**src/rtl/display_arbiter.sv**
```systemverilog
// rtl/display_arbiter.sv - fixed-priority, minimum-dwell arbiter feeding the four-digit seven-segment driver
// Optional build macro DISP_ARB_FLASH_ON_SWITCH_EN: force flashing for FLASH_CYCLES cycles after every grant change.
module display_arbiter #(
    parameter int DWELL_CYCLES = 100000000,
    parameter int CNT_W        = 27,
    parameter int FLASH_CYCLES = 50000000
) (
    input  logic        clk,
    input  logic        rst_n,
    input  logic [2:0]  req,
    input  logic [47:0] val_bus,
    input  logic [11:0] dots_bus,
    input  logic [2:0]  flash_bus,
    output logic [2:0]  gnt,
    output logic [3:0]  A,
    output logic [3:0]  B,
    output logic [3:0]  C,
    output logic [3:0]  D,
    output logic [0:3]  dots,
    output logic        flashing,
    output logic        busy,
    output logic        switched
);

    typedef enum logic [1:0] {S_IDLE, S_DWELL, S_OPEN} state_t;

    localparam int              DWELL_LOAD_I = (DWELL_CYCLES > 1) ? DWELL_CYCLES - 1 : 0;
    localparam logic [CNT_W-1:0] DWELL_LOAD  = CNT_W'(DWELL_LOAD_I);

    if (((longint'(DWELL_LOAD_I) >> CNT_W) != 0) ||
        ((FLASH_CYCLES > 1) && ((longint'(FLASH_CYCLES - 1) >> CNT_W) != 0))) begin : g_param_check
        $error("display_arbiter: CNT_W too narrow for DWELL_CYCLES or FLASH_CYCLES");
    end

    state_t           state_q, state_d;
    logic [2:0]       gnt_q, gnt_d;
    logic [15:0]      val_q, val_d;
    logic [0:3]       dots_q, dots_d;
    logic             flashing_q, flashing_d;
    logic             switched_q, switched_d;
    logic [CNT_W-1:0] dwell_cnt_q, dwell_cnt_d;

    logic [2:0]       top_req;
    logic             granted_req;
    logic             load;
    logic             clear;
    logic [2:0]       track_sel;
    logic [15:0]      sel_val;
    logic [0:3]       sel_dots;
    logic             sel_flash;
    logic             src_flash_d;
    logic             flash_hold;
    logic             flash_active;

`ifdef DISP_ARB_FLASH_ON_SWITCH_EN
    localparam int               FLASH_LOAD_I = (FLASH_CYCLES > 1) ? FLASH_CYCLES - 1 : 0;
    localparam logic [CNT_W-1:0] FLASH_LOAD   = CNT_W'(FLASH_LOAD_I);
    logic             src_flash_q;
    logic [CNT_W-1:0] flash_cnt_q, flash_cnt_d;
`endif

    always_comb begin
        top_req = 3'b000;
        if (req[2])      top_req = 3'b100;
        else if (req[1]) top_req = 3'b010;
        else if (req[0]) top_req = 3'b001;
        granted_req = |(req & gnt_q);

        state_d     = state_q;
        gnt_d       = gnt_q;
        dwell_cnt_d = dwell_cnt_q;
        switched_d  = 1'b0;
        load        = 1'b0;
        clear       = 1'b0;

        case (state_q)
            S_IDLE: begin
                if (|req) load = 1'b1;
            end
            S_DWELL: begin
                if (dwell_cnt_q == '0) state_d = S_OPEN;
                else                   dwell_cnt_d = dwell_cnt_q - 1'b1;
            end
            S_OPEN: begin
                // One-hot codes are ordered by priority, so a numeric compare finds a higher requester
                if (top_req > gnt_q)            load  = 1'b1;
                else if (!granted_req && |req)  load  = 1'b1;
                else if (!granted_req)          clear = 1'b1;
            end
            default: clear = 1'b1;
        endcase

        if (load) begin
            gnt_d       = top_req;
            state_d     = S_DWELL;
            dwell_cnt_d = DWELL_LOAD;
            switched_d  = 1'b1;
        end
        if (clear) begin
            gnt_d       = 3'b000;
            state_d     = S_IDLE;
            dwell_cnt_d = '0;
        end
    end

    always_comb begin
        track_sel = load ? top_req : gnt_q;
        sel_val   = 16'h0000;
        sel_dots  = 4'b0000;
        sel_flash = 1'b0;
        case (track_sel)
            3'b100: begin sel_val = val_bus[47:32]; sel_dots = dots_bus[11:8]; sel_flash = flash_bus[2]; end
            3'b010: begin sel_val = val_bus[31:16]; sel_dots = dots_bus[7:4];  sel_flash = flash_bus[1]; end
            3'b001: begin sel_val = val_bus[15:0];  sel_dots = dots_bus[3:0];  sel_flash = flash_bus[0]; end
            default: begin sel_val = 16'h0000; sel_dots = 4'b0000; sel_flash = 1'b0; end
        endcase
    end

`ifdef DISP_ARB_FLASH_ON_SWITCH_EN
    assign flash_hold = src_flash_q;

    always_comb begin
        flash_cnt_d = flash_cnt_q;
        if (clear)                   flash_cnt_d = '0;
        else if (load)               flash_cnt_d = FLASH_LOAD;
        else if (flash_cnt_q != '0)  flash_cnt_d = flash_cnt_q - 1'b1;
        // The load cycle itself counts, giving FLASH_CYCLES visible cycles of forced flash
        flash_active = !clear && (load || (flash_cnt_q != '0));
    end
`else
    assign flash_hold   = flashing_q;
    assign flash_active = 1'b0;
`endif

    always_comb begin
        val_d       = val_q;
        dots_d      = dots_q;
        src_flash_d = flash_hold;
        if (clear) begin
            val_d       = 16'h0000;
            dots_d      = 4'b0000;
            src_flash_d = 1'b0;
        end else if (load || granted_req) begin
            val_d       = sel_val;
            dots_d      = sel_dots;
            src_flash_d = sel_flash;
        end
        flashing_d = src_flash_d | flash_active;
    end

    always_ff @(posedge clk) begin
        if (!rst_n) begin
            state_q     <= S_IDLE;
            gnt_q       <= 3'b000;
            val_q       <= 16'h0000;
            dots_q      <= 4'b0000;
            flashing_q  <= 1'b0;
            switched_q  <= 1'b0;
            dwell_cnt_q <= '0;
`ifdef DISP_ARB_FLASH_ON_SWITCH_EN
            src_flash_q <= 1'b0;
            flash_cnt_q <= '0;
`endif
        end else begin
            state_q     <= state_d;
            gnt_q       <= gnt_d;
            val_q       <= val_d;
            dots_q      <= dots_d;
            flashing_q  <= flashing_d;
            switched_q  <= switched_d;
            dwell_cnt_q <= dwell_cnt_d;
`ifdef DISP_ARB_FLASH_ON_SWITCH_EN
            src_flash_q <= src_flash_d;
            flash_cnt_q <= flash_cnt_d;
`endif
        end
    end

    assign gnt      = gnt_q;
    assign A        = val_q[15:12];
    assign B        = val_q[11:8];
    assign C        = val_q[7:4];
    assign D        = val_q[3:0];
    assign dots     = dots_q;
    assign flashing = flashing_q;
    assign busy     = |gnt_q;
    assign switched = switched_q;

endmodule
```
**config.mk**
```make
export PLATFORM = asap7
export DESIGN_NAME = display_arbiter
export DESIGN_NICKNAME = d
export VERILOG_FILES = /design/src/rtl/display_arbiter.sv
export SDC_FILE = /design/constraint.sdc
export NUM_CORES = 1
export LEC_CHECK = 0
export BUFFER_PORTS_ARGS = -buffer_cell BUFx4_ASAP7_75t_R
export CORE_MARGIN = 2
export CORE_UTILIZATION = 48
export CORNER = BC
export CTS_BUF_LIST = BUFx4_ASAP7_75t_R
export CTS_CLUSTER_SIZE = 25
export DETAILED_ROUTE_END_ITERATION = 7
export GPL_TIMING_DRIVEN = 0
export HOLD_SLACK_MARGIN = 2.0
export PLACE_DENSITY_LB_ADDON = 0.05
export SETUP_SLACK_MARGIN = 15.0
export SYNTH_ARGS = -nofsm -noshare
export SYNTH_HDL_FRONTEND = slang
export SYNTH_SLANG_ARGS = --single-unit
```
**constraint.sdc**
```tcl
# times in ps, capacitances in fF
create_clock -name clk -period 294 [get_ports clk]
set_clock_uncertainty 5 [all_clocks]
set_input_delay 58.8 -clock clk [delete_from_list [all_inputs] [get_ports clk]]
set_output_delay 58.8 -clock clk [all_outputs]
set_load 5 [all_outputs]
```
==> results of run 1 <==
sequential cells by signal (all words and copies together), names as in the netlist:
signal,cells
gnt,3
state_q,2
switched,1
dwell_cnt_q,27
flashing,1
dots,4
val_q,16
routing by layer:
layer	global-route usage [%]	part of all wire [%]	vias up
M2	15.78	42	1763
M4	2.250	9.9	46
M7	0	0	-
M1	-	-	1331
M6	0	0	0
M3	11.96	44	176
M5	2.010	4.6	0
power by group through the flow:
stage | Clock, mW | Combinational, mW | Sequential, mW
after floorplan | 0 | 0.153 | 0.332
after global placement | 0 | 0.220 | 0.334
after detailed placement | 0 | 0.220 | 0.334
after CTS | 0.142 | 0.221 | 0.323
after global routing | 0.149 | 0.229 | 0.325
final | 0.139 | 0.220 | 0.323
cell families after synthesis:
family          count (synthesis)
simple gates                   74
compound gates                103
flops                          54
xor+xnor                       19
buf+inv                        54
through the flow:
| stage | instances | total power, mW | area (µm²) |
|---|---|---|---|
| after floorplan | 304 | 0.4857 | 42.14 |
| after global placement | 463 | 0.5537 | 53.41 |
| after detailed placement | 463 | 0.5542 | 53.41 |
| after CTS | 471 | 0.6861 | 54.14 |
| after global routing | 471 | 0.7028 | 54.14 |
| final | 471 | 0.6824 | 54.14 |
layout by cell type (no fill, tap or decap), drive strengths merged:
cell,synthesis,layout
AOI221,1,1
AND2,17,17
BUF,22,118
XNOR2,18,18
NAND2,11,11
NOR2,7,7
OR5,2,2
DFFHQN,54,54
OA31,3,3
AO21,10,10
OR3,4,4
AND4,10,10
INV,32,35
OAI21,1,1
AOI211,1,1
AND5,2,2
XOR2,1,1
OA211,4,4
OA21,30,30
AOI21,10,10
AO222,21,21
OA222,1,1
AND3,19,19
NAND3,2,2
AO32,21,21
layout make-up:
class | count | area, µm² | area share [%]
Clock inverter | 3 | 0.2187 | 0.4040
Multi-Input combinational cell | 196 | 22.98 | 42.45
Sequential cell | 54 | 15.75 | 29.09
Clock buffer | 5 | 0.5103 | 0.9426
Inverter | 32 | 1.473 | 2.720
Buffer | 22 | 1.939 | 3.582
Tap cell | 68 | 1.983 | 3.663
Timing Repair Buffer | 91 | 9.287 | 17.16
worst max-delay path by stage:
stage / from / to / slack [ps] / cells past startpoint
2_1_floorplan: req[1] / dots[0] / 47 / 9
3_3_place_gp: req[0] / flashing / 33 / 9
3_5_place_dp: req[0] / dots[2] / 33 / 9
4_1_cts: dwell_cnt_q[0] / dwell_cnt_q[16] / 50 / 7
5_1_grt: dwell_cnt_q[0] / dwell_cnt_q[16] / 42 / 7
6_report: gnt[1] / dots[2] / 51 / 8
==> out/metrics.cfg, run 1 <==
[cts]
path_clk_slew_ps = 23
hold_buffers = 0
postCtsSetupBuffers = 0
cts_root_buf = BUFx4
cts_tree = done
cts_resized = 0
h-tree-depth = 2
clock-sinks = 54
cts_made_buffers = 5
clk_latency_ps = 45
clk_path_buf_depth = 2

[setup_path]
critPathBufInv = 3
end_kind = flip-flop
worstPathMaxFanout = 10
reg2reg_depth = 8
start_kind = flip-flop
cp_top_family = compound AO/OA/AOI/OAI gates
crit_top_cell = AO222x2
slowest_stage = DFFHQNx1
arrival_ps = 276
crit_chain = INVx3 > AO222x2 > AO21x2 > BUFx6f > AOI21x1 > BUFx2 > AO32x1 > AO222x2
slowest_delay_ps = 56
r2r_start = gnt[1]
r2r_slack_ps = 51
crit_type = reg2reg
reg2reg_to = dots[2]
required_ps = 326

[synth]
synthCells = 304
synthFlopType = DFFHQNx1
synth_area_leader_cell = DFFHQNx1
synthSimpleGateAreaFrac_pct = 16.33
synth-compound-area-share_pct = 30.97
synth_comb_area_leader = compound AO/OA/AOI/OAI gates
synth-seq-cells = 54
synth.avg_cell_area_um2 = 0.1386
synthXorXnorAreaFrac_pct = 7.232
synth_area_um2 = 42.14
synth.yosys.seq_area_share_pct = 37.37
synth_cell_type_count = 30
synth.top_cell.area_share_pct = 37.37
synth.area.top_cells = DFFHQNx1 (37%), AO222x2 (8.7%), OA21x2 (7.3%)
ys_warn_count = 1
synth.most_common_cell = DFFHQNx1
synth_common_cells = DFFHQNx1 (54), OA21x2 (30), INVx1 (29), AO222x2 (21), AO32x1 (21)
syn_nets = 372
synth-async-reset-ratio_pct = 0
synthAdderAreaFrac_pct = 0

[power_and_ir_drop]
pwr-share-comb_pct = 32.2
power.internal_mw = 0.4742
swShare_pct = 30.51
pwr-share-seq_pct = 47.4
p_leak_nw = 34.74
powerDensity_nw_per_um2 = 12600
clkPwrFrac_pct = 20.4
ir_worst_vdd_mv = 3.006
netSwitchingPower_mw = 0.2082

[route]
avgViaCountPerCell = 7.040
vias = 3316
m4WireLength_um = 98
drt_iter0_markers = 66
drtAntennaViolNets = 0
wl_um = 993
route.detailed.drc = 0
drtPass1Iterations = 4
wl_per_cell_um = 2.108
wl_m3_um = 432
wl_m2_um = 415

[sta]
max-slew-margin-rel_pct = 80.46
min_period_ps = 243.4
slew_viol_final = 0
hold_slack_ps = 27.65
fmax_mhz = 4109
fin_crit_sh_pct = 82.79
rsz0062_at_grt = no
hold_viol_final = 0
fin_tns_setup_ps = 0
setup_viol = 0
tightestPinTransition_ps = 62.52
timing.final.ws_setup_ps = 50.61

[placed_design]
hpwl_um = 778.4
gp_congestion = 0.5190
portBuffers = 91
dp_slack_ps = 33.11

[final_layout]
nets = 470
area_growth_pct = 28.48
utilization_pct = 63.49
drive_gt1_share_pct = 54.84
antennaDiodeCount = 0
n_fill_cell = 463

[floorplan]
fp.dieW_um = 13.37
fp.dieArea_um2 = 178.7
start_util_pct = 49.42
core_um2 = 85.26
io_pins = 94
fp.dieH_um = 13.37
row_count = 34

[grt]
grt_use_total_pct = 6.550
grt_overflow = 0
grt_pass1_vias = 2971
grt_pass1_wl_um = 1543
grt_max_degree = 17

[min_path]
hold_path.class = in2reg
hp-start = rst_n
min_to = switched
min_delay_path_depth = 2

[outcome]
outcome = complete, no violations

[run]
cap_violations = 0

Note: power is estimated with default switching activity, not from simulation.
==> run 2: changes to the inputs <==
==> constraint.sdc (replaced) <==
# times in ps, capacitances in fF
create_clock -name clk -period 211 [get_ports clk]
set_clock_uncertainty 5 [all_clocks]
set_input_delay 42.2 -clock clk [delete_from_list [all_inputs] [get_ports clk]]
set_output_delay 42.2 -clock clk [all_outputs]
set_load 5 [all_outputs]
==> run 2 against run 1 <==
  * The flow now finishes with violations (setup timing)
  * Flip-flop and latch count stayed put
  * Die area stayed put
  * Core utilization is 7.4 points higher
  * Critical path type unchanged
  * Setup slack worse by 75 ps
==> out/metrics.cfg, run 2 (synthesis gave the netlist of run 1 again) <==
[floorplan]
fp.dieArea_um2 = 178.7  ; unchanged
fp.dieW_um = 13.37  ; unchanged
core_um2 = 85.26  ; unchanged
fp.dieH_um = 13.37  ; unchanged
start_util_pct = 49.42  ; unchanged
io_pins = 94  ; unchanged
row_count = 34  ; unchanged

[power_and_ir_drop]
p_leak_nw = 41.80  ; +20%
ir_worst_vdd_mv = 4.844  ; +61%
powerDensity_nw_per_um2 = 16870  ; +34%

[setup_path]
arrival_ps = 274  ; about the same
start_kind = flip-flop
slowest_stage = DFFHQNx2
critPathBufInv = 2  ; -1
crit_top_cell = BUFx3
worstPathMaxFanout = 5  ; -5
crit_type = reg2reg
cp_top_family = compound AO/OA/AOI/OAI gates
slowest_delay_ps = 48  ; -8 ps
required_ps = 250  ; -76 ps
end_kind = flip-flop
crit_chain = BUFx3 > OA222x2 > OA31x2 > AOI221x1 > BUFx3 > AO32x1 > AO222x2

[grt]
grt_pass1_wl_um = 1717  ; +11%
grt_use_total_pct = 7.355  ; +0.81 points
grt_pass1_vias = 3312  ; +11%
grt_overflow = 0  ; unchanged
grt_max_degree = 16  ; -1

[sta]
rsz0062_at_grt = yes
tightestPinTransition_ps = 63.99  ; +1.466 ps
max-slew-margin-rel_pct = 80.00  ; -0.46 points
slew_viol_final = 0  ; unchanged
setup_viol = 28  ; +28
hold_viol_final = 0  ; unchanged
fin_crit_sh_pct = 111.6  ; +29 points
timing.final.ws_setup_ps = -24.51  ; -75.12 ps
fin_tns_setup_ps = -461.7  ; -461.7 ps
fmax_mhz = 4246  ; +3.3%
min_period_ps = 235.5  ; -7.880 ps

[route]
vias = 3660  ; +10%
drt_iter0_markers = 98  ; +48%
drtPass1Iterations = 4  ; unchanged
avgViaCountPerCell = 7.038  ; about the same
wl_m3_um = 504  ; +17%
drtAntennaViolNets = 0  ; unchanged
route.detailed.drc = 0  ; unchanged
wl_m2_um = 464  ; +12%
m4WireLength_um = 110  ; +12%
wl_um = 1123  ; +13%
wl_per_cell_um = 2.160  ; +2.4%

[final_layout]
stdcell_area_um2 = 60.45  ; +12%
nets = 519  ; +10%
layout_commonest_cell = BUFx4
antennaDiodeCount = 0  ; unchanged
most-common-layout-cells = BUFx4 (97), BUFx3 (47), DFFHQNx1 (46), OA21x2 (30), INVx1 (29)
drive_gt1_share_pct = 63.50  ; +8.7 points
largest_reg_flops = 27  ; unchanged
area_growth_pct = 43.46
top_register = dwell_cnt_q

[placed_design]
dpl-instance-area_um2 = 54.06  ; +1.2%
hpwl_um = 814.7  ; +4.7%
portBuffers = 91  ; unchanged
gp_congestion = 0.5216  ; +0.50%

[cts]
h-tree-depth = 2  ; unchanged
cts_made_buffers = 5  ; unchanged
path_clk_slew_ps = 22  ; about the same
cts_tree = done
clk_latency_ps = 45  ; about the same
clock-sinks = 54  ; unchanged
cts_root_buf = BUFx4
hold_buffers = 0  ; unchanged
clk_path_buf_depth = 2  ; unchanged

[run]
cap_violations = 0  ; unchanged

[outcome]
violations = setup timing
outcome = finished with violations

[min_path]
hold_path.class = in2reg

run 2: changes by cell type in the layout (fill, tap and decap cells not counted), moves of 3 or more:
cell,before,now
BUFx3,3,47
BUFx6f,4,18
BUFx2,15,7
DFFHQNx1,54,46
DFFHQNx2,0,8
AND2x2,17,13
AND2x4,0,4
AND3x1,19,16
run 2: where the power goes:
part / leakage [nW] / internal, mW / switching [mW]
sequential: 8.99 / 0.426 / 0.0198
combinational: 32.2 / 0.213 / 0.158
clock: 0.582 / 0.0823 / 0.120
total: 41.8 / 0.722 / 0.298
run 2: cell type report:
type / count / area, µm²
buffer: 22 / 2.406
tap: 68 / 1.983
clock buffer: 7 / 0.7144
timing repair buffer: 140 / 14.03
inverter: 32 / 1.473
sequential: 54 / 15.86
clock inverter: 1 / 0.07290
fill: 469 / 24.82
multi-input combinational: 196 / 23.91
run 2: through the flow:
stage | std cells | setup WS [ps] | hold slack [ps] | power [mW] | util [%]
after global placement | 463 | -36.60 | 40.62 | 0.7754 | 63.41
after detailed placement | 463 | -36.63 | 40.47 | 0.7771 | 63.41
after CTS | 510 | -19.61 | 11.66 | 1.010 | 69.55
after floorplan | 304 | -25.30 | 39.06 | 0.6801 | -
final | 520 | -24.51 | 12.55 | 1.019 | 70.90
after global routing | 520 | -30.00 | 11.44 | 1.048 | 70.90
run 2: timing repair:
action	4_1_cts	5_1_grt
resized for setup	31	7
setup buffers	36	10
gates cloned	3	0
setup endpoints to repair	50	53
pin swaps	21	15
run 2: worst paths after layout:
kind | start | cells past startpoint | slack [ps] | to
worst max-delay path | gnt[0] | 7 | -25 | dots[1]
worst min-delay path | rst_n | 2 | 13 | switched
worst max register to register | gnt[0] | 7 | -25 | dots[1]
worst min register to register | dwell_cnt_q[13] | 2 | 42 | dwell_cnt_q[13]
run 2: routing by layer:
metal	track usage, %	vias to the layer above	share of wire, %
M6	0	0	0
M3	13.61	241	45
M7	0	-	0
M2	17.86	1944	41
M1	-	1429	-
M5	2.236	0	3.8
M4	2.161	46	9.8
==> run 3: changes to the inputs <==
--- a/config.mk
+++ b/config.mk
@@ -7,7 +7,7 @@
 export LEC_CHECK = 0
 export BUFFER_PORTS_ARGS = -buffer_cell BUFx4_ASAP7_75t_R
 export CORE_MARGIN = 2
-export CORE_UTILIZATION = 48
+export CORE_UTILIZATION = 30
 export CORNER = BC
 export CTS_BUF_LIST = BUFx4_ASAP7_75t_R
 export CTS_CLUSTER_SIZE = 25
==> run 3 against run 2 <==
  * The flow still finishes with violations (setup timing)
  * Clock-buffer cell count up 1
  * Largest cell class unchanged
  * Final area is 0.22% higher
  * Core utilization is 27 points lower
  * Non-clock buffer count fell by 6
  * Die area increased by 41%
  * Worst hold slack got worse by 1.6 ps
==> out/metrics.cfg, run 3 (synthesis gave the netlist of run 1 again) <==
[route]
route.detailed.drc = 0  ; unchanged
avgViaCountPerCell = 6.614  ; -6.0%
wl_per_cell_um = 2.283  ; +5.7%
drt_iter0_markers = 73  ; -26%
drtPass1Iterations = 3  ; -1
drtAntennaViolNets = 0  ; unchanged
wl_um = 1217  ; +8.4%
vias = 3525  ; -3.7%

[sta]
tightestPinTransition_ps = 67.87  ; +3.879 ps
max-slew-margin-rel_pct = 78.79  ; -1.2 points
timing.final.ws_setup_ps = -24.76  ; -0.2461 ps
setup_viol = 28  ; unchanged
slew_viol_final = 0  ; unchanged
hold_viol_final = 0  ; unchanged
rsz0062_at_grt = yes
fmax_mhz = 4242  ; -0.10%
fin_tns_setup_ps = -522.6  ; -60.96 ps
min_period_ps = 235.8  ; +0.2461 ps
fin_crit_sh_pct = 111.7  ; +0.12 points

[final_layout]
layout_commonest_cell = BUFx4
most-common-layout-cells = BUFx4 (98), DFFHQNx1 (47), BUFx3 (45), OA21x2 (30), INVx1 (28)
post_layout_nonfiller_instances = 533  ; +2.5%
drive_gt1_share_pct = 62.42  ; -1.1 points
antennaDiodeCount = 0  ; unchanged
nets = 514  ; -0.96%
area_growth_pct = 43.77
largest_reg_flops = 27  ; unchanged
utilization_pct = 44.32  ; -27 points
top_register = dwell_cnt_q

[floorplan]
fp.dieArea_um2 = 251.3  ; +41%
fp.dieW_um = 15.85  ; +19%
io_pins = 94  ; unchanged
row_count = 43  ; +26%
start_util_pct = 30.83  ; -19 points
core_um2 = 136.7  ; +60%
fp.dieH_um = 15.85  ; +19%

[setup_path]
end_kind = flip-flop
crit_type = reg2reg
reg2reg_depth = 9  ; +2
slowest_delay_ps = 51  ; +3 ps
r2r_slack_ps = -25  ; about the same
crit_top_cell = BUFx6f
reg2reg_to = val_q[3]
r2r_start = gnt[0]
startpoint = gnt[0]
start_kind = flip-flop
crit_chain = INVx3 > AO222x2 > AO21x2 > BUFx6f > BUFx6f > AND3x1 > OA211x2 > BUFx6f > AO222x2
slowest_stage = DFFHQNx2
endpoint = val_q[3]
required_ps = 251  ; about the same
worstPathMaxFanout = 10  ; +5
arrival_ps = 275  ; about the same

[power_and_ir_drop]
p_leak_nw = 41.55  ; -0.62%
powerDensity_nw_per_um2 = 17100  ; +1.4%
ir_worst_vdd_mv = 4.909  ; +1.3%
power_mw = 1.036  ; +1.6%

[placed_design]
hpwl_um = 867  ; +6.4%
portBuffers = 91  ; unchanged
gp_congestion = 0.5352  ; +2.6%
dp_slack_ps = -40.20  ; -3.565 ps
place_inst = 481  ; +3.9%

[cts]
cts_root_buf = BUFx4
path_clk_slew_ps = 23  ; about the same
clk_path_buf_depth = 2  ; unchanged
h-tree-depth = 2  ; unchanged
clock-sinks = 54  ; unchanged
cts_tree = done
hold_buffers = 0  ; unchanged
cts_made_buffers = 5  ; unchanged
clk_latency_ps = 46  ; about the same

[min_path]
hold_path.class = in2reg

[grt]
grt_pass1_wl_um = 1845  ; +7.5%
grt_max_degree = 16  ; unchanged
grt_overflow = 0  ; unchanged
grt_pass1_vias = 3356  ; +1.3%
grt_use_total_pct = 5.840  ; -1.5 points

[outcome]
violations = setup timing
outcome = finished with violations

[run]
cap_violations = 0  ; unchanged

[run 3: cell types whose count changed in the layout (fill, tap and decap cells not counted), sizes merged]
| cell | previous run | this run |
|---|---|---|
| AND2 | 17 | 18 |
| BUF | 169 | 164 |
| INV | 33 | 32 |
[run 3: final cells by class]
type | count | area [µm²]
flip-flops and latches | 54 | 15.85
clock buffers | 8 | 0.8165
well taps | 86 | 2.508
fillers | 689 | 76.09
plain buffers | 22 | 2.391
repair buffers | 134 | 13.50
inverters | 32 | 1.487
multi-input cells | 197 | 24.03
[run 3: metal layers]
layer	vias to the layer above	global-route usage (%)	routed length [µm]
M1	1420	-	-
M2	1884	13.84	541
M3	177	10.76	526
M4	44	1.904	102
M5	0	2.017	46
M6	0	0	0
M7	-	0	0
[run 3: power by group]
group / switching [mW] / internal [mW]
sequential: 0.0205 / 0.426
combinational: 0.158 / 0.215
clock: 0.124 / 0.0909
[run 3: metrics by stage]
stage                     hold WS [ps]  area (µm²)
after floorplan                  39.06       42.79
after global placement           41.03       54.59
after detailed placement         40.79       54.59
after CTS                        9.161       60.49
after global routing             7.834       60.58
final                            10.95       60.58
[run 3: what timing repair did]
| item | 4_1_cts | 5_1_grt |
|---|---|---|
| cloned | 4 | 0 |
| setup buffers | 40 | 0 |
| pin swaps | 28 | 6 |
| gates resized for setup | 34 | 4 |
| endpoints found under the setup margin | 52 | 54 |
[run 3: critical path, delay by kind of cell (launching register included)]
kind | cells | cell delay, ps
AO/OA/AOI/OAI | 4 | 109
flip-flops | 1 | 51
AND/OR/NAND/NOR | 1 | 11
buffers and inverters | 4 | 54
[run 3: worst min-delay path by stage]
stage / start / end / slack, ps / cells past startpoint
floorplan: dwell_cnt_q[13] / dwell_cnt_q[13] / 39 / 2
global placement: dwell_cnt_q[13] / dwell_cnt_q[13] / 41 / 2
detailed placement: dwell_cnt_q[13] / dwell_cnt_q[13] / 41 / 2
CTS: rst_n / switched / 9 / 2
global route: rst_n / switched / 8 / 2
finish: rst_n / switched / 11 / 2
